--- src/rtl/fp_align.sv ---
// Exponent-compare and mantissa-alignment stage of a single-precision adder.
// Orders the operands by magnitude and right-shifts the smaller mantissa a few bits per clock, keeping guard/round/sticky.
//
// state | meaning
// IDLE  | waiting for operands, in_ready high
// SHIFT | smaller mantissa being shifted right toward the larger exponent
// DONE  | aligned result presented, waiting for out_ready
module fp_align #(
  parameter int SHIFT_PER_CYCLE = 8
) (
  input  logic        clk,
  input  logic        rst_n,
  input  logic        in_valid,
  output logic        in_ready,
  input  logic        signA,
  input  logic        signB,
  input  logic [7:0]  exponentA,
  input  logic [7:0]  exponentB,
  input  logic [22:0] mantissaA,
  input  logic [22:0] mantissaB,
  output logic        out_valid,
  input  logic        out_ready,
  output logic        signL,
  output logic        signS,
  output logic [7:0]  exponentOut,
  output logic [23:0] mantL,
  output logic [26:0] mantS,
  output logic        swapped,
  output logic        special
);

  localparam logic [4:0] MAX_SHIFT = 5'd27;
  localparam logic [4:0] STEP      = 5'(SHIFT_PER_CYCLE);

  typedef enum logic [1:0] {IDLE = 2'd0, SHIFT = 2'd1, DONE = 2'd2} state_t;

  state_t     state, state_nxt;
  logic [4:0] remaining;

  logic       hid_a, hid_b;
  logic [7:0] eff_a, eff_b;
  logic       a_larger;
  logic [7:0] exp_diff;
  logic [4:0] shift_init;
  logic       is_special;

  // Denormals use exponent 1 so they line up with the smallest normals.
  assign hid_a      = |exponentA;
  assign hid_b      = |exponentB;
  assign eff_a      = hid_a ? exponentA : 8'd1;
  assign eff_b      = hid_b ? exponentB : 8'd1;
  assign a_larger   = {eff_a, hid_a, mantissaA} >= {eff_b, hid_b, mantissaB};
  assign exp_diff   = a_larger ? (eff_a - eff_b) : (eff_b - eff_a);
  assign shift_init = (exp_diff > 8'd27) ? MAX_SHIFT : exp_diff[4:0];
  assign is_special = (exponentA == 8'hFF) || (exponentB == 8'hFF);

  logic [4:0]  step_k;
  logic [26:0] mant_shr;
  logic [26:0] lost_mask;
  logic        lost;

  assign step_k    = (remaining < STEP) ? remaining : STEP;
  assign mant_shr  = mantS >> step_k;
  assign lost_mask = ~(27'h7FF_FFFF << step_k);
  assign lost      = |(mantS & lost_mask);

  always_comb begin
    state_nxt = state;
    case (state)
      IDLE:  if (in_valid) state_nxt = (is_special || shift_init == 5'd0) ? DONE : SHIFT;
      SHIFT: if (remaining == step_k) state_nxt = DONE;
      DONE:  if (out_ready) state_nxt = IDLE;
      default: state_nxt = IDLE;
    endcase
  end

  assign in_ready  = (state == IDLE);
  assign out_valid = (state == DONE);

  always_ff @(posedge clk or negedge rst_n) begin
    if (!rst_n) state <= IDLE;
    else        state <= state_nxt;
  end

  always_ff @(posedge clk or negedge rst_n) begin
    if (!rst_n) begin
      signL       <= 1'b0;
      signS       <= 1'b0;
      exponentOut <= 8'd0;
      mantL       <= 24'd0;
      mantS       <= 27'd0;
      swapped     <= 1'b0;
      special     <= 1'b0;
      remaining   <= 5'd0;
    end else begin
      case (state)
        IDLE: begin
          if (in_valid) begin
            signL       <= a_larger ? signA : signB;
            signS       <= a_larger ? signB : signA;
            exponentOut <= a_larger ? eff_a : eff_b;
            mantL       <= a_larger ? {hid_a, mantissaA} : {hid_b, mantissaB};
            mantS       <= a_larger ? {hid_b, mantissaB, 3'b000} : {hid_a, mantissaA, 3'b000};
            swapped     <= ~a_larger;
            special     <= is_special;
            remaining   <= is_special ? 5'd0 : shift_init;
          end
        end
        SHIFT: begin
          // Everything pushed past bit 0 folds into sticky.
          mantS     <= {mant_shr[26:1], mant_shr[0] | lost};
          remaining <= remaining - step_k;
        end
        default: ;
      endcase
    end
  end

endmodule
--- config.mk ---
export PLATFORM = asap7
export DESIGN_NAME = fp_align
export DESIGN_NICKNAME = d
export VERILOG_FILES = /design/src/rtl/fp_align.sv
export SDC_FILE = /design/constraint.sdc
export NUM_CORES = 1
export LEC_CHECK = 0
export ABC_AREA = 1
export BUFFER_PORTS_ARGS = -buffer_cell BUFx4_ASAP7_75t_R
export CAP_MARGIN = 15
export CELL_PAD_IN_SITES_DETAIL_PLACEMENT = 0
export CELL_PAD_IN_SITES_GLOBAL_PLACEMENT = 1
export CORE_ASPECT_RATIO = 0.8
export CORE_MARGIN = 2
export CORE_UTILIZATION = 45
export CORNER = BC
export DETAILED_ROUTE_END_ITERATION = 6
export PLACE_DENSITY = 0.87
export SLEW_MARGIN = 25
export SYNTH_ARGS = -nofsm -noshare
export SYNTH_HDL_FRONTEND = slang
export SYNTH_SLANG_ARGS = --single-unit
--- constraint.sdc ---
# times in ps, capacitances in fF
create_clock -name clk -period 300 [get_ports clk]
set_input_delay 15 -clock clk [delete_from_list [all_inputs] [get_ports clk]]
set_output_delay 15 -clock clk [all_outputs]
set_load 5 [all_outputs]
--- asap7_excerpts/config.mk ---
# From asap7/config.mk (excerpt)
# A value set with ?= is a default, which the design's own settings replace.
export DONT_USE_CELLS          = *x1p*_ASAP7* *xp*_ASAP7*
export DONT_USE_CELLS          += SDF* ICG*
export PLACE_DENSITY ?= 0.60
export MIN_ROUTING_LAYER       ?= M2
export MIN_CLK_ROUTING_LAYER   ?= M4
export MAX_ROUTING_LAYER       ?= M7
--- asap7_excerpts/tech.lef ---
# From asap7/lef/asap7_tech_1x_201209.lef (excerpt)
LAYER M2
  TYPE ROUTING ;
  DIRECTION HORIZONTAL ;
  WIDTH 0.018 ;
  PITCH 0.045 0.036 ;
END M2
LAYER M3
  TYPE ROUTING ;
  DIRECTION VERTICAL ;
  PITCH 0.036 ;
  WIDTH 0.018 ;
END M3
LAYER M4
  TYPE ROUTING ;
  DIRECTION HORIZONTAL ;
  PITCH 0.048 ;
  WIDTH 0.024 ;
END M4
LAYER M5
  TYPE ROUTING ;
  DIRECTION VERTICAL ;
  PITCH 0.048 ;
  WIDTH 0.024 ;
END M5
LAYER M6
  TYPE ROUTING ;
  DIRECTION HORIZONTAL ;
  PITCH 0.064 ;
  WIDTH 0.032 ;
END M6
LAYER M7
  TYPE ROUTING ;
  DIRECTION VERTICAL ;
  PITCH 0.064 ;
  WIDTH 0.032 ;
  TYPE ROUTING ;
  DIRECTION VERTICAL ;
END M7
# From asap7/lef/asap7sc7p5t_28_R_1x_220121a.lef (excerpt)
SITE asap7sc7p5t
  CLASS CORE ;
  SIZE 0.054 BY 0.270 ;
END asap7sc7p5t
--- asap7_excerpts/setRC.tcl ---
# From asap7/setRC.tcl (excerpt)
# kohm/um and fF/um, for estimates until the routed wires are extracted.
set_layer_rc -layer M2 -resistance 4.62311E-02 -capacitance 1.84542E-01
set_layer_rc -layer M3 -resistance 3.63251E-02 -capacitance 1.53955E-01
set_layer_rc -layer M4 -resistance 2.03083E-02 -capacitance 1.89434E-01
set_layer_rc -layer M5 -resistance 1.93005E-02 -capacitance 1.71593E-01
set_layer_rc -layer M6 -resistance 1.18619E-02 -capacitance 1.76146E-01
set_layer_rc -layer M7 -resistance 1.25311E-02 -capacitance 1.47030E-01
set_wire_rc -signal -resistance 3.23151E-02 -capacitance 1.73323E-01
set_wire_rc -clock -resistance 5.13971E-02 -capacitance 1.44549E-01
--- asap7_excerpts/cells.lib ---
/* Parts of the Liberty data used for synthesis and timing (excerpt, values as in the source). It
   holds, for a selection of cell families, the type with the most instances after synthesis (run
   1). It also covers part of the worst setup path after synthesis (run 1). Some of that path's arcs
   have their delay table, in full. Of an arc's conditions, only those that set its delay on the
   path are kept. The other tables are samples, cut to their first index points. Units and nominal
   conditions, the same in each file, are given once. Everything else is left out. */
/* asap7/lib/NLDM/asap7sc7p5t_AO_RVT_FF_nldm_211120.lib.gz */
library (asap7sc7p5t_AO_RVT_FF_nldm_211120) {
  delay_model : table_lookup;
  capacitive_load_unit (1,ff);
  leakage_power_unit : "1pW";
  time_unit : "1ps";
  voltage_unit : "1V";
  nom_temperature : 0;
  nom_voltage : 0.77;
  operating_conditions (PVT_0P77V_0C) {
    process : 1;
    temperature : 0;
    voltage : 0.77;
  }
  lu_table_template (delay_template_7x7_x1) {
    variable_1 : input_net_transition;
    variable_2 : total_output_net_capacitance;
  }
  power_lut_template (power_template_7x7_x1) {
    variable_1 : input_transition_time;
    variable_2 : total_output_net_capacitance;
  }
  cell (AO21x1_ASAP7_75t_R) {
    area : 0.08748;
    leakage_power () {
      value : 82.0151;
    }
    pin (Y) {
      direction : output;
      function : "(A1 * A2) + (B)";
      timing () {
        related_pin : "B";
        timing_sense : positive_unate;
        timing_type : combinational;
        when : "(!A1 * A2)";
        cell_fall (delay_template_7x7_x1) {
          index_1 ("5, 10, 20, 40, 80, 160, 320");
          index_2 ("0.72, 1.44, 2.88, 5.76, 11.52, 23.04, 46.08");
          values ( \
            "14.9859, 17.1689, 20.9613, 27.8794, 41.2786, 67.9014, 121.083", \
            "16.1007, 18.2854, 22.0666, 28.9953, 42.4014, 69.0261, 122.209", \
            "18.1893, 20.3957, 24.1997, 31.1317, 44.5267, 71.1549, 124.335", \
            "21.4145, 23.7052, 27.5874, 34.5734, 48.0512, 74.688, 127.859", \
            "26.231, 28.6314, 32.6428, 39.769, 53.2913, 80.0352, 133.199", \
            "33.7709, 36.3984, 40.5847, 47.8101, 61.3779, 88.0961, 141.433", \
            "45.2899, 48.1824, 52.787, 60.49, 74.245, 101.124, 154.347" \
          );
        }
      }
      internal_power () {
        related_pin : "B";
        when : "(!A1 * !A2)";
        rise_power (power_template_7x7_x1) {
          index_1 ("5, 10, 20");
          index_2 ("0.72, 1.44");
          values ( \
            "0.124563, 0.130423", \
            "0.118582, 0.123404", \
            "0.11508, 0.119451" \
          );
        }
      }
    }
    pin (A1) {
      direction : input;
      capacitance : 0.620008;
    }
    pin (A2) {
      direction : input;
      capacitance : 0.634173;
    }
    pin (B) {
      direction : input;
      capacitance : 0.634463;
    }
  }
}
/* asap7/lib/NLDM/asap7sc7p5t_INVBUF_RVT_FF_nldm_220122.lib.gz */
library (asap7sc7p5t_INVBUF_RVT_FF_nldm_211120) {
  lu_table_template (delay_template_7x7_x1) {
    variable_1 : input_net_transition;
    variable_2 : total_output_net_capacitance;
  }
  cell (INVx1_ASAP7_75t_R) {
    area : 0.04374;
    leakage_power () {
      value : 32.6162;
    }
    pin (Y) {
      direction : output;
      function : "!A";
      timing () {
        related_pin : "A";
        timing_sense : negative_unate;
        timing_type : combinational;
        cell_rise (delay_template_7x7_x1) {
          index_1 ("5, 10, 20, 40, 80, 160, 320");
          index_2 ("0.72, 1.44, 2.88, 5.76, 11.52, 23.04, 46.08");
          values ( \
            "5.14806, 7.10554, 10.9386, 18.4988, 33.611, 63.8098, 124.057", \
            "6.61307, 8.77241, 12.5882, 20.1878, 35.2695, 65.3812, 125.717", \
            "8.68634, 11.5546, 16.0743, 23.6779, 38.7117, 68.7532, 129.057", \
            "11.5826, 15.3862, 21.4407, 30.6086, 45.8807, 76.0423, 136.01", \
            "15.5679, 20.7902, 28.861, 41.2033, 59.6935, 89.9615, 149.886", \
            "21.3729, 28.3053, 39.0587, 55.8996, 80.5968, 117.616, 178.899", \
            "30.1036, 39.2435, 53.6985, 75.924, 109.691, 159.007, 233.942" \
          );
        }
      }
    }
    pin (A) {
      direction : input;
      capacitance : 0.683716;
    }
  }
}
/* asap7/lib/NLDM/asap7sc7p5t_SIMPLE_RVT_FF_nldm_211120.lib.gz */
library (asap7sc7p5t_SIMPLE_RVT_FF_nldm_250407) {
  lu_table_template (delay_template_7x7) {
    variable_1 : input_net_transition;
    variable_2 : total_output_net_capacitance;
  }
  cell (AND3x1_ASAP7_75t_R) {
    area : 0.08748;
    pin (Y) {
      direction : output;
      function : "(A * B * C)";
      timing () {
        related_pin : "A";
        timing_sense : positive_unate;
        timing_type : combinational;
        cell_rise (delay_template_7x7) {
          index_1 ("5, 10, 20, 40, 80, 160, 320");
          index_2 ("0.72, 1.44, 2.88, 5.76, 11.52, 23.04, 46.08");
          values ( \
            "16.0344, 18.6404, 23.0903, 31.0843, 46.3355, 76.5464, 136.823", \
            "17.3127, 19.9042, 24.3472, 32.3537, 47.6155, 77.8285, 138.107", \
            "19.8466, 22.4517, 26.9087, 34.9106, 50.1874, 80.3965, 140.697", \
            "23.2598, 25.891, 30.4629, 38.6268, 53.9673, 84.1819, 144.492", \
            "28.0943, 30.7526, 35.2763, 43.4149, 58.9087, 89.3045, 149.595", \
            "34.8629, 37.6854, 42.2992, 50.426, 65.7889, 96.2693, 156.899", \
            "44.3464, 47.5245, 52.4611, 60.7998, 76.2058, 106.644, 167.15" \
          );
        }
      }
    }
    pin (A) {
      direction : input;
      capacitance : 0.653322;
    }
    pin (B) {
      direction : input;
      capacitance : 0.612447;
    }
    pin (C) {
      direction : input;
      capacitance : 0.645417;
    }
  }
  cell (NOR2x1_ASAP7_75t_R) {
    area : 0.08748;
    cell_leakage_power : 45.8729;
    leakage_power () {
      value : 45.8729;
    }
    pin (Y) {
      direction : output;
      function : "(!A * !B)";
    }
    pin (A) {
      direction : input;
      capacitance : 1.08944;
    }
    pin (B) {
      direction : input;
      capacitance : 1.10419;
    }
  }
}
Word-level counts from Yosys, hierarchy flattened --
Cells that the tools add are included.
Cells by class: add/subtract/negate cells 3, $mul 0, divide/modulo/power cells 0, $lt $le $gt $ge 3, equality and inequality tests 8, shifts and indexed selects 2, muxes and demuxes 20, bitwise gates (word level) 4, reduce and logical (&&, ||, !) cells 11
Operators with widths (number):
- $mux W27 | 2
- $pmux W27 S2 | 1
- $ge A32 B32 Y1 | 1
- $mux W8 | 4
- $and A27 B27 Y27 | 1
- $not A27 Y27 | 1
- $reduce_or A27 Y1 | 1
- $shl A27 B5 Y27 const A | 1
- $shr A27 B5 Y27 | 1
- $mux W24 | 1
- $mux W5 | 4
- $eq A8 B8 Y1 const B | 2
- $reduce_or A8 Y1 | 2
- $sub A8 B8 Y8 | 2
- $pmux W5 S2 | 1
- $gt A8 B5 Y1 const B | 1
- $mux W2 | 4
- $pmux W2 S3 | 1
- $eq A5 B5 Y1 | 1
- $logic_not A5 Y1 | 1
- $lt A5 B4 Y1 const B | 1
- $sub A5 B5 Y5 | 1
- $ne A2 B2 Y1 const B | 2
- $reduce_and A2 Y1 | 2
- 10 further kinds | 12
Word-level totals: register bits 70, latch bits 0, RAM bits 0, ROM bits 0, output and inout port bits 65, logic and storage cells 60, memories kept 0

Logic depth before layout (Yosys ltp) --
Gate-level depths: netlist (run 1).
depth in word-level cells 11, gate-level depth with buffers 17, depth with buffers taken out 17

Worst setup path after synthesis (run 1) --
Ideal clock, no wire load.
path type reg-to-reg, from register remaining[3], to register mantS[21], arrival time 249.1 ps, required time 285.3 ps, path slack 36.2 ps, cell stages (with the launch flop) 11, path buffers 2, cell sequence DFFASRHQNx1 -> AND2x2 -> NAND2x1 -> BUFx2 -> BUFx2 -> NOR2x1 -> AO21x1 -> INVx1 -> AND3x1 -> AO221x1 -> OA22x2
On the way: longest elaborated chain between the ends 4
RTL lines:
- start, declared | RTL line 38 | logic [4:0] remaining;
- start signal, assigned | RTL line 106 | remaining <= is_special ? 5'd0 : shift_init;
- start signal, assigned | RTL line 112 | remaining <= remaining - step_k;
- $lt A5 B4 Y1 | RTL line 62 | assign step_k = (remaining < STEP) ? remaining : STEP;
- $mux W5 (*) | RTL line 62
- $shr A27 B5 Y27 (*) | RTL line 63 | assign mant_shr = mantS >> step_k;
- $pmux W27 S2 (*) | RTL line 96 | case (state)
- end signal, assigned | RTL line 103 | mantS <= a_larger ? {hid_b, mantissaB, 3'b000} : {hid_a, mantissaA, 3'b000};
- end signal, assigned | RTL line 111 | mantS <= {mant_shr[26:1], mant_shr[0] | lost};
- end, declared | RTL line 27 | output logic [26:0] mantS,
Mark *: on every way between the ends. The rest lies on a longest branch, timed or not. A chain may end at the register's enable or synchronous reset.

Worst setup path after layout (run 1) --
from register remaining[4], to register mantS[9]
Same word-level chain as after synthesis.

Use of the excerpt's cells after synthesis (run 1) --
Instances and area:
- INVx1 | number 176, area 7.698 um^2
- AO21x1 | number 155, area 13.559 um^2
- NOR2x1 | number 90, area 7.873 um^2
- AND3x1 | number 15, area 1.312 um^2
- types not in the excerpt (31) | number 488, area 72.885 um^2
- all cells | number 924, area 103.328 um^2

Worst setup path after synthesis (run 1), arc by arc --
Ideal clock, no wire load.
Start of the path: path type reg-to-reg, clock arrival at the launching flip-flop 0.0 ps
Arc by arc:
- DFFASRHQNx1 | timing arc CLK->QN, edges rise->fall, slew at the input 0.0 ps, fanout 7, output load 4.75 fF, arc delay 51.5 ps, arrival at the output 51.5 ps
- AND2x2 | timing arc A->Y, edges fall->fall, slew at the input 35.7 ps, fanout 3, output load 2.34 fF, arc delay 25.4 ps, arrival at the output 76.9 ps
- NAND2x1 | timing arc B->Y, edges fall->rise, slew at the input 10.2 ps, fanout 7, output load 5.62 fF, arc delay 21.3 ps, arrival at the output 98.2 ps
- BUFx2 | timing arc A->Y, edges rise->rise, slew at the input 39.6 ps, fanout 10, output load 8.58 fF, arc delay 31.1 ps, arrival at the output 129.3 ps
- BUFx2 | timing arc A->Y, edges rise->rise, slew at the input 28.8 ps, fanout 10, output load 8.14 fF, arc delay 28.4 ps, arrival at the output 157.7 ps
- NOR2x1 | timing arc B->Y, edges rise->fall, slew at the input 27.3 ps, fanout 1, output load 0.63 fF, arc delay 9.3 ps, arrival at the output 167.0 ps
- AO21x1 | timing arc B->Y, edges fall->fall, slew at the input 15.7 ps, fanout 2, output load 1.30 fF, arc delay 19.1 ps, arrival at the output 186.0 ps
- INVx1 | timing arc A->Y, edges fall->rise, slew at the input 10.2 ps, fanout 1, output load 0.65 fF, arc delay 6.5 ps, arrival at the output 192.5 ps
- AND3x1 | timing arc A->Y, edges rise->rise, slew at the input 7.3 ps, fanout 2, output load 1.58 fF, arc delay 19.6 ps, arrival at the output 212.1 ps
- AO221x1 | timing arc A2->Y, edges rise->rise, slew at the input 14.6 ps, fanout 1, output load 0.62 fF, arc delay 21.2 ps, arrival at the output 233.3 ps
- OA22x2 | timing arc B2->Y, edges rise->rise, slew at the input 9.4 ps, fanout 1, output load 0.62 fF, arc delay 15.8 ps, arrival at the output 249.1 ps
At the end point: arrival time 249.1 ps, required time 285.3 ps, path slack 36.2 ps

==> results of run 1 <==
==> state kept, by name, indices dropped and copies added (netlist names) <==
signal / cells
signL: 1
exponentOut: 8
remaining: 5
signS: 1
mantL: 24
state: 2
mantS: 27
special: 1
swapped: 1
==> routing by layer <==
metal,global-route usage,vias up
M1,-,3433
M2,0.227,4781
M3,0.156,625
M4,0.0508,77
M5,0.0208,0
M6,0,0
M7,0,-
==> cells by family (layout without fill, tap and decap cells) <==
kind of cell	count (synthesis)	count (layout)	synth area share
other cells	1	70	0.000423
fa+ha+maj	5	5	0.00635
xor+xnor	27	27	0.0419
flops	70	70	0.257
compound gates	367	367	0.375
buf+inv	228	396	0.112
simple gates	226	226	0.208
==> final cells by class <==
type / instances / area share
multi-input cells: 625 / 0.516
flip-flops and latches: 70 / 0.210
repair buffers: 197 / 0.149
inverters: 183 / 0.0643
tie cells: 70 / 0.0242
well taps: 98 / 0.0226
clock buffers: 12 / 0.0114
clock inverters: 4 / 0.00265
==> power by group <==
group	switching, mW	internal (mW)
combinational	1.35	1.12
sequential	0.134	0.613
clock	0.141	0.124
total	1.62	1.86
==> cell usage in the layout (no fill, tap or decap), types with 24 or more instances in the layout <==
cell / netlist / layout
INVx1: 176 / 176
AO21x1: 155 / 155
BUFx4: 0 / 141
NOR2x1: 90 / 90
DFFASRHQNx1: 70 / 70
TIEHIx1: 1 / 70
NAND2x1: 65 / 65
OAI21x1: 58 / 58
OA21x2: 53 / 53
AOI21x1: 40 / 40
BUFx2: 38 / 39
AO22x1: 24 / 24
==> per-stage QoR <==
step | hold slack [ps] | utilization
3_5_place_dp | 38.0 | 0.547
6_report | 3.14 | 0.567
5_1_grt | 0.309 | 0.567
2_1_floorplan | -1.90 | -
3_3_place_gp | 37.7 | 0.547
4_1_cts | 0.222 | 0.564
==> worst max-delay path, delay by kind of cell, from the launching register on <==
family	cells	cell delay (ps)
AO/OA/AOI/OAI	5	83
buffers and inverters	3	56
AND/OR/NAND/NOR	4	56
flip-flops	1	54
==> worst max-delay path by stage <==
stage                            endpoint  slack [ps]                startpoint
detailed placement  mantS[20]$_DFFE_PN0P_         0.3              exponentB[5]
CTS                  mantS[5]$_DFFE_PN0P_          35  remaining[4]$_DFFE_PN0P_
global placement    mantS[20]$_DFFE_PN0P_           5              exponentB[5]
finish               mantS[9]$_DFFE_PN0P_          29  remaining[4]$_DFFE_PN0P_
floorplan           mantS[21]$_DFFE_PN0P_          36  remaining[3]$_DFFE_PN0P_
global route         mantS[9]$_DFFE_PN0P_          21  remaining[4]$_DFFE_PN0P_
==> metrics.csv, run 1 <==
stage;metric;value;unit
drt;first_iter_violations;229;
pwr;ir_worst_vdd;0.00663;V
status;status;complete, no violations;
worst_setup_path;reg2regPathDepth;12;
sta;min_period;271;ps
clock_tree;cts_tree;done;
sta;drv_slew;0;
clock_tree;cts_made_buffers;9;
logic_synthesis;synth_area;103;um^2
sta;min_period_over_period;0.904;
logic_synthesis;netlist_top_cells_count;INVx1 (176), AO21x1 (155), NOR2x1 (90), DFFASRHQNx1 (70), NAND2x1 (65);
logic_synthesis;synthCells;924;
place;globalplace.congestion;0.582;
logic_synthesis;ys_ff_latch;70;
pwr;cellLeakagePower;66.5;nW
clock_tree;clock_latency;50;ps
place;io_buffer_count;132;
drt;wl_m3;1170;um
place;postPlaceCellArea;122;um^2
drt;post_drt_wl_per_cell;2.24;um
layout;fin_cells;1259;
drt;finalWirelength;2820;um
grt;grt_first_pass_wirelength;4310;um
sta;timing.fmax;3.69;GHz
sta;slew_headroom;0.394;
floorplanning;initial_utilization;0.464;
floorplanning;fp.dieW;20.9;um
grt;grt_max_degree;71;
logic_synthesis;ys_async_sr_fraction;1.00;
place;hpwl;2220;um
logic_synthesis;ys_warn_count;1;
layout;area_growth;22.4;%
floorplanning;die_height;17.6;um
layout;multiInputGateArea;65.2;um^2
logic_synthesis;synth.area.top_cells;DFFASRHQNx1 (26%), AO21x1 (13%), NOR2x1 (7.6%), INVx1 (7.5%), OAI21x1 (6.5%);
logic_synthesis;yosysTopAreaCellShare;0.257;
drt;wl_m2;1110;um
worst_setup_path;critical_path.max_stage_delay;54;ps
min_path;min_to;mantS[23]$_DFFE_PN0P_;
floorplanning;die_area;368;um^2
clock_tree;hold_buffers;30;
logic_synthesis;synth-seq-area-share;0.257;
logic_synthesis;syn_avg_cell_area;0.112;um^2
worst_setup_path;worstSetupEndpointType;register;
drt;highest_layer;M5;
clock_tree;h-tree-depth;3;
layout;regArea;26.5;um^2
clock_tree;ctsResizeCount;0;
logic_synthesis;ys.flop_type;DFFASRHQNx1;
min_path;hold_path_class;in2reg;
sta;setup_viol;0;
pwr;p_per_area;27500;mW/mm^2
drt;route.detailed.drc;0;
worst_setup_path;cp_max_fo;22;
worst_setup_path;r2r_end;mantS[9]$_DFFE_PN0P_;
worst_setup_path;crit_slowest_cell;DFFASRHQNx1;
logic_synthesis;ys_types;35;
sta;finalHoldViolations;0;
layout;diodes;0;
clock_tree;cts_root_buffer;BUFx4;
grt;gr-total-overflow;0;
place;dp_cells;1204;
worst_setup_path;arrival;308;ps
sta;rsz0062_at_grt;false;
drt;antenna_left;0;
pwr;power;3.48;mW
min_path;hold_depth;4;
worst_setup_path;crit-reg2reg-launch;remaining[4]$_DFFE_PN0P_;
floorplanning;rows;49;
drt;first_pass_iters;4;
grt;track_usage;0.0922;
clock_tree;cts.sinks;70;
run;maxCapViolCount;0;
worst_setup_path;crit_required;337;ps
worst_setup_path;regToRegSetupSlack;29;ps
sta;tightest_slew;194;ps
logic_synthesis;synth.largest_area_cell;DFFASRHQNx1;
layout;drive_gt1_frac;0.304;
clock_tree;cts_setup_buffers;0;
worst_setup_path;crit_chain;AND2x2 -> NAND2x1 -> BUFx6f -> BUFx3 -> NOR2x1 -> AO21x1 -> NAND2x1 -> OAI21x1 -> INVx1 -> AO22x1 -> OA21x2 -> AO22x1;
sta;skew;3.53;ps
worst_setup_path;crit_type;reg2reg;
worst_setup_path;start_kind;register;
logic_synthesis;synth.most_common_cell;INVx1;
layout;fillCellCount;1293;
drt;viasPerCell;7.08;
grt;first_global_vias;7837;
sta;fin_setup_tns;0;ps
layout;fin_area;126;um^2
sta;layout_setup_ws;28.8;ps
min_path;hp-start;mantissaA[20];
clock_tree;path_clk_slew;19;ps
drt;vias;8916;
floorplanning;core;223;um^2
floorplanning;ioPinCount;133;
layout;nNetsFinal;1224;
place;dp_slack;0.265;ps
clock_tree;clk_path_buf_depth;2;
drt;dr_wl_m4;426;um
(Power assumes the default switching activity.)
==> run 2, diff against run 1 <==
--- a/config.mk
+++ b/config.mk
@@ -16,6 +16,7 @@
 export CORNER = BC
 export DETAILED_ROUTE_END_ITERATION = 6
 export PLACE_DENSITY = 0.87
+export RECOVER_POWER = 25
 export SLEW_MARGIN = 25
 export SYNTH_ARGS = -nofsm -noshare
 export SYNTH_HDL_FRONTEND = slang
==> run 2 against run 1 <==
Wire length did not move. Critical endpoint unchanged. Register-to-register slack about the same. Clock skew stayed put. Total power is essentially flat. Clock-buffer cell count unchanged. Die area unchanged. Largest power group unchanged. Worst hold slack unchanged. Combinational power hardly changed. Final cell count stayed put. Critical path type unchanged. Clock power hardly changed. Critical path depth is the same.
==> metrics.csv, run 2 (synthesis results as in run 1) <==
stage;metric;value;unit;change
layout;area_growth;22.4;%;about the same
worst_setup_path;critical_path.max_stage_delay;54;ps;about the same
min_path;hold_path_class;in2reg;;unchanged
worst_setup_path;crit-reg2reg-launch;remaining[4]$_DFFE_PN0P_;;unchanged
worst_setup_path;path_buf_inv;3;;unchanged
pwr;power;3.48;mW;about the same
pwr;power_frac_seq;0.215;;about the same
worst_setup_path;reg2regPathDepth;12;;unchanged
place;hpwl;2220;um;unchanged
clock_tree;hold_buffers;30;;unchanged
sta;tightest_slew;282;ps;was 194 ps
clock_tree;ctsResizeCount;0;;unchanged
drt;first_iter_violations;229;;unchanged
sta;min_period;271;ps;unchanged
pwr;p_sw_frac;0.466;;was 0.467
floorplanning;core;223;um^2;unchanged
drt;post_drt_wl_per_cell;2.24;um;unchanged
grt;gr-total-overflow;0;;unchanged
layout;fin_cells;1259;;unchanged
min_path;hp-start;mantissaA[20];;unchanged
place;globalplace.congestion;0.582;;unchanged
clock_tree;cts_made_buffers;9;;unchanged
sta;layout_setup_ws;28.8;ps;unchanged
layout;regMostFlops;mantS;;unchanged
floorplanning;ioPinCount;133;;unchanged
place;dp_cells;1204;;unchanged
sta;min_period_over_period;0.904;;unchanged
sta;timing.fmax;3.69;GHz;unchanged
pwr;clkPwrFrac;0.076;;about the same
worst_setup_path;path_delay_family;compound AO/OA/AOI/OAI gates;;unchanged
grt;track_usage;0.0922;;unchanged
worst_setup_path;r2r_end;mantS[9]$_DFFE_PN0P_;;unchanged
grt;grt_max_degree;71;;unchanged
floorplanning;die_area;368;um^2;unchanged
clock_tree;cts_tree;done;;unchanged
worst_setup_path;crit_chain;AND2x2 -> NAND2x1 -> BUFx6f -> BUFx3 -> NOR2x1 -> AO21x1 -> NAND2x1 -> OAI21x1 -> INVx1 -> AO22x1 -> OA21x2 -> AO22x1;;unchanged
clock_tree;cts.sinks;70;;unchanged
worst_setup_path;crit_type;reg2reg;;unchanged
worst_setup_path;start_kind;register;;unchanged
sta;setup_viol;0;;unchanged
pwr;p_per_area;27600;mW/mm^2;was 27500 mW/mm^2
layout;layout_commonest_cell;INVx1;;unchanged
status;status;complete, no violations;;unchanged
sta;drv_slew;0;;unchanged
clock_tree;cts_setup_buffers;0;;unchanged
place;postPlaceCellArea;122;um^2;unchanged
worst_setup_path;regToRegSetupSlack;29;ps;about the same
sta;skew;3.53;ps;unchanged
clock_tree;clk_path_buf_depth;2;;unchanged
worst_setup_path;crit_required;337;ps;about the same
pwr;ir_worst_vdd;0.00664;V;was 0.00663 V
place;dp_slack;0.265;ps;unchanged
drt;first_pass_iters;4;;unchanged
drt;finalWirelength;2820;um;unchanged
layout;nNetsFinal;1224;;unchanged
floorplanning;initial_utilization;0.464;;unchanged
pwr;internal_power;1.86;mW;about the same
floorplanning;die_height;17.6;um;unchanged
drt;viasPerCell;7.08;;unchanged
layout;diodes;0;;unchanged
sta;finalHoldViolations;0;;unchanged
pwr;cellLeakagePower;66.4;nW;was 66.5 nW
min_path;min_to;mantS[23]$_DFFE_PN0P_;;unchanged
layout;fin_area;126;um^2;about the same
layout;largest_reg_flops;27;;unchanged
sta;slew_headroom;0.119;;was 0.394
worst_setup_path;crit_slowest_cell;DFFASRHQNx1;;unchanged
worst_setup_path;cp_max_fo;22;;unchanged
worst_setup_path;worstSetupEndpointType;register;;unchanged
drt;route.detailed.drc;0;;unchanged
pwr;p_switching;1.62;mW;unchanged
drt;vias;8916;;unchanged
grt;first_global_vias;7837;;unchanged
clock_tree;cts_root_buffer;BUFx4;;unchanged
run;maxCapViolCount;0;;unchanged
clock_tree;h-tree-depth;3;;unchanged
layout;top_regs;mantS x27, mantL x24, exponentOut x8;;unchanged
sta;fin_setup_tns;0;ps;unchanged
layout;layout_common_cells;INVx1 (176), AO21x1 (155), BUFx4 (140), NOR2x1 (90);;was INVx1 (176), AO21x1 (155), BUFx4 (141), NOR2x1 (90)
place;io_buffer_count;132;;unchanged
sta;rsz0062_at_grt;false;;unchanged
clock_tree;path_clk_slew;19;ps;about the same
clock_tree;clock_latency;50;ps;about the same
pwr;combPwrFrac;0.709;;about the same
floorplanning;fp.dieW;20.9;um;unchanged
floorplanning;rows;49;;unchanged
grt;grt_first_pass_wirelength;4310;um;unchanged
worst_setup_path;arrival;308;ps;about the same
min_path;hold_depth;4;;unchanged
drt;antenna_left;0;;unchanged
layout;drive_gt1_frac;0.304;;unchanged
[run 2: cell count changes in the layout (fill, tap and decap cells not counted)]
cell,previous run,this run
BUFx2,39,40
BUFx4,141,140
[run 2: per-layer routing]
metal / track usage / wire [um] / vias to the layer above
M2: 0.227 / 1110 / 4781
M5: 0.0208 / 103 / 0
M3: 0.156 / 1170 / 625
M1: - / - / 3433
M4: 0.0508 / 426 / 77
M6: 0 / 0 / 0
M7: 0 / 0 / -
[run 2: power groups by stage]
stage / Sequential, mW / Combinational [mW] / Clock [mW]
floorplan: 0.741 / 1.89 / 0
global placement: 0.755 / 2.45 / 0
detailed placement: 0.755 / 2.46 / 0
CTS: 0.746 / 2.47 / 0.270
global route: 0.758 / 2.58 / 0.282
finish: 0.748 / 2.47 / 0.265
[run 2: worst max-delay path by stage]
stage                     cells past startpoint  slack, ps                    end                     start
after floorplan                              10         36  mantS[21]$_DFFE_PN0P_  remaining[3]$_DFFE_PN0P_
after global placement                       16          5  mantS[20]$_DFFE_PN0P_              exponentB[5]
after detailed placement                     16        0.3  mantS[20]$_DFFE_PN0P_              exponentB[5]
after CTS                                    12         35   mantS[5]$_DFFE_PN0P_  remaining[4]$_DFFE_PN0P_
after global routing                         12         21   mantS[9]$_DFFE_PN0P_  remaining[4]$_DFFE_PN0P_
final                                        12         29   mantS[9]$_DFFE_PN0P_  remaining[4]$_DFFE_PN0P_
[run 2: final cells by class]
cell class                 count  area [um^2]
fill                        1294         96.5
multi-input combinational    625         65.2
sequential                    70         26.5
timing repair buffer         197         18.9
inverter                     183         8.14
tie                           70         3.06
tap                           98         2.86
clock buffer                  12         1.44
clock inverter                 4        0.335
[run 2: stage by stage]
stage	utilization	hold slack, ps
after floorplan	-	-1.90
after global placement	0.547	37.7
after detailed placement	0.547	38.0
after CTS	0.564	0.222
after global routing	0.567	0.309
final	0.567	3.14
[run 2: worst reg2reg max path: stages (launching register included)]
cell and delay, ps:
DFFASRHQNx1 54, AND2x2 23, NAND2x1 13, BUFx6f 21, BUFx3 33, NOR2x1 8
AO21x1 22, NAND2x1 13, OAI21x1 10, INVx1 11, AO22x1 20, OA21x2 16
AO22x1 16
==> run 3, diff against run 2 <==
--- a/config.mk
+++ b/config.mk
@@ -15,6 +15,7 @@
 export CORE_UTILIZATION = 45
 export CORNER = BC
 export DETAILED_ROUTE_END_ITERATION = 6
+export HOLD_SLACK_MARGIN = 6.0
 export PLACE_DENSITY = 0.87
 export RECOVER_POWER = 25
 export SLEW_MARGIN = 25
==> run 3 against run 2 <==
Flip-flop and latch count did not move. Non-clock buffer count rose by 25. Clock-buffer cell count did not move. Core utilization rose by 0.82 points. Clock skew fell by 0.10 ps. Worst hold slack improved by 5.8 ps. Setup slack got worse by 4.8 ps. Wire length rose by 1.1%. Global-route usage rose by 0.11 points. Total power rose by 0.49%.
==> metrics.csv, run 3 (synthesis results as in run 1) <==
stage;metric;value;unit;change
status;status;complete, no violations;;unchanged
grt;grt_max_degree;49;;was 71
clock_tree;cts_made_buffers;9;;unchanged
drt;viasPerCell;7.04;;was 7.08
grt;grt_first_pass_wirelength;4370;um;was 4310 um
layout;layout_commonest_cell;INVx1;;unchanged
floorplanning;initial_utilization;0.464;;unchanged
sta;fin_setup_tns;0;ps;unchanged
drt;finalWirelength;2850;um;was 2820 um
place;dp_cells;1204;;unchanged
sta;setup_viol;0;;unchanged
pwr;ir_worst_vdd;0.00666;V;was 0.00664 V
grt;gr-total-overflow;0;;unchanged
worst_setup_path;cp_max_fo;21;;was 22
worst_setup_path;crit_type;in2reg;;was reg2reg
worst_setup_path;start_kind;input pin;;was register
place;globalplace.congestion;0.582;;unchanged
clock_tree;cts_root_buffer;BUFx4;;unchanged
worst_setup_path;r2r_end;mantS[9]$_DFFE_PN0P_;;unchanged
pwr;clkPwrFrac;0.076;;about the same
floorplanning;die_area;368;um^2;unchanged
layout;diodes;0;;unchanged
sta;finalHoldViolations;0;;unchanged
place;hpwl;2220;um;unchanged
layout;top_regs;mantS x27, mantL x24, exponentOut x8;;unchanged
clock_tree;h-tree-depth;3;;unchanged
clock_tree;hold_buffers;59;;was 30
layout;area_growth;24.1;%;was 22.4%
drt;first_iter_violations;224;;was 229
pwr;combPwrFrac;0.711;;was 0.709
worst_setup_path;crit_required;334;ps;was 337 ps
clock_tree;cts.sinks;70;;unchanged
place;postPlaceCellArea;122;um^2;unchanged
pwr;p_switching;1.63;mW;was 1.62 mW
layout;nNetsFinal;1249;;was 1224
sta;min_period;276;ps;was 271 ps
layout;fin_area;128;um^2;was 126 um^2
layout;fin_cells;1284;;was 1259
grt;first_global_vias;7990;;was 7837
worst_setup_path;crit-reg2reg-launch;remaining[4]$_DFFE_PN0P_;;unchanged
pwr;p_sw_frac;0.465;;was 0.466
worst_setup_path;crit_start;exponentA[5];;was remaining[4]$_DFFE_PN0P_
sta;drv_slew;0;;unchanged
worst_setup_path;regToRegSetupSlack;29;ps;about the same
clock_tree;path_clk_slew;19;ps;about the same
floorplanning;ioPinCount;133;;unchanged
clock_tree;clock_latency;50;ps;about the same
drt;post_drt_wl_per_cell;2.22;um;was 2.24 um
layout;regMostFlops;mantS;;unchanged
place;io_buffer_count;132;;unchanged
worst_setup_path;worstSetupEndpointType;register;;unchanged
clock_tree;ctsResizeCount;0;;unchanged
grt;track_usage;0.0933;;was 0.0922
drt;first_pass_iters;4;;unchanged
floorplanning;die_height;17.6;um;unchanged
sta;slew_headroom;0.366;;was 0.119
floorplanning;core;223;um^2;unchanged
floorplanning;rows;49;;unchanged
clock_tree;cts_tree;done;;unchanged
pwr;power_frac_seq;0.213;;was 0.215
worst_setup_path;cp-endpoint;mantS[20]$_DFFE_PN0P_;;was mantS[9]$_DFFE_PN0P_
worst_setup_path;arrival;310;ps;was 308 ps
pwr;cellLeakagePower;67.9;nW;was 66.4 nW
clock_tree;cts_setup_buffers;0;;unchanged
run;maxCapViolCount;0;;unchanged
floorplanning;fp.dieW;20.9;um;unchanged
layout;largest_reg_flops;27;;unchanged
layout;drive_gt1_frac;0.319;;was 0.304
layout;layout_common_cells;INVx1 (176), AO21x1 (155), BUFx4 (140), NOR2x1 (90);;unchanged
clock_tree;clk_path_buf_depth;2;;unchanged
sta;skew;3.43;ps;was 3.53 ps
sta;rsz0062_at_grt;false;;unchanged
sta;min_period_over_period;0.920;;was 0.904
pwr;internal_power;1.87;mW;was 1.86 mW
sta;tightest_slew;203;ps;was 282 ps
pwr;p_per_area;27300;mW/mm^2;was 27600 mW/mm^2
drt;route.detailed.drc;0;;unchanged
drt;antenna_left;0;;unchanged
min_path;hold_path_class;in2reg;;unchanged
sta;timing.fmax;3.62;GHz;was 3.69 GHz
worst_setup_path;reg2regPathDepth;12;;unchanged
drt;vias;9037;;was 8916
==> run 3: cell types whose count changed in the layout (fill, tap and decap cells not counted) <==
cell	before	now
BUFx2	40	65
==> run 3: how the worst min path moves through the flow <==
| stage | slack, ps | end | start | cells after the start |
|---|---|---|---|---|
| final | 9 | mantL[18]$_DFFE_PN0P_ | mantissaB[18] | 5 |
| after CTS | 6 | exponentOut[4]$_DFFE_PN0P_ | exponentA[4] | 5 |
| after floorplan | -2 | exponentOut[0]$_DFFE_PN0P_ | rst_n | 0 |
| after detailed placement | 38 | exponentOut[2]$_DFFE_PN0P_ | exponentOut[2]$_DFFE_PN0P_ | 1 |
| after global routing | 6 | mantL[15]$_DFFE_PN0P_ | mantissaA[15] | 5 |
| after global placement | 38 | exponentOut[5]$_DFFE_PN0P_ | exponentOut[5]$_DFFE_PN0P_ | 1 |
==> run 3: critical path: stages <==
cell and delay, ps:
BUFx2 10, BUFx2 12, BUFx4 19, INVx2 8
NOR2x1 17, NOR2x2 19, NAND2x2 18, NOR2x2 14
NAND2x2 11, NOR2x2 16, NAND2x1 15, OAI22x1 16
NOR2x2 14, BUFx6f 19, BUFx3 27, OA21x2 23
OA21x2 15, OA22x2 16
==> run 3: per-stage QoR <==
step / setup slack (ps) / util / hold slack, ps / power, mW
3_5_place_dp: 0.265 / 0.547 / 38.0 / 3.21
6_report: 24.0 / 0.575 / 8.91 / 3.50
5_1_grt: 18.7 / 0.575 / 6.01 / 3.64
4_1_cts: 34.9 / 0.574 / 6.28 / 3.51
2_1_floorplan: 36.2 / - / -1.90 / 2.63
3_3_place_gp: 4.94 / 0.547 / 37.7 / 3.21
==> run 3: power by group through the flow <==
stage,sequential [mW],combinational [mW],clock [mW]
2_1_floorplan,0.741,1.89,0
3_3_place_gp,0.755,2.45,0
3_5_place_dp,0.755,2.46,0
4_1_cts,0.746,2.49,0.270
5_1_grt,0.757,2.60,0.282
6_report,0.747,2.49,0.266
==> run 3: layout make-up <==
| class | instances | area, um^2 |
|---|---|---|
| Fill cell | 1292 | 94.7 |
| Multi-Input combinational cell | 625 | 65.2 |
| Sequential cell | 70 | 26.5 |
| Timing Repair Buffer | 222 | 20.7 |
| Inverter | 183 | 8.14 |
| Tie cell | 70 | 3.06 |
| Tap cell | 98 | 2.86 |
| Clock buffer | 12 | 1.44 |
| Clock inverter | 4 | 0.335 |
==> run 3: per-layer routing <==
metal	wire length, um	track usage	share of wire
M2	1100	0.230	0.39
M3	1210	0.161	0.42
M4	430	0.0470	0.15
M5	108	0.0208	0.038
M6	0	0	0
M7	0	0	0
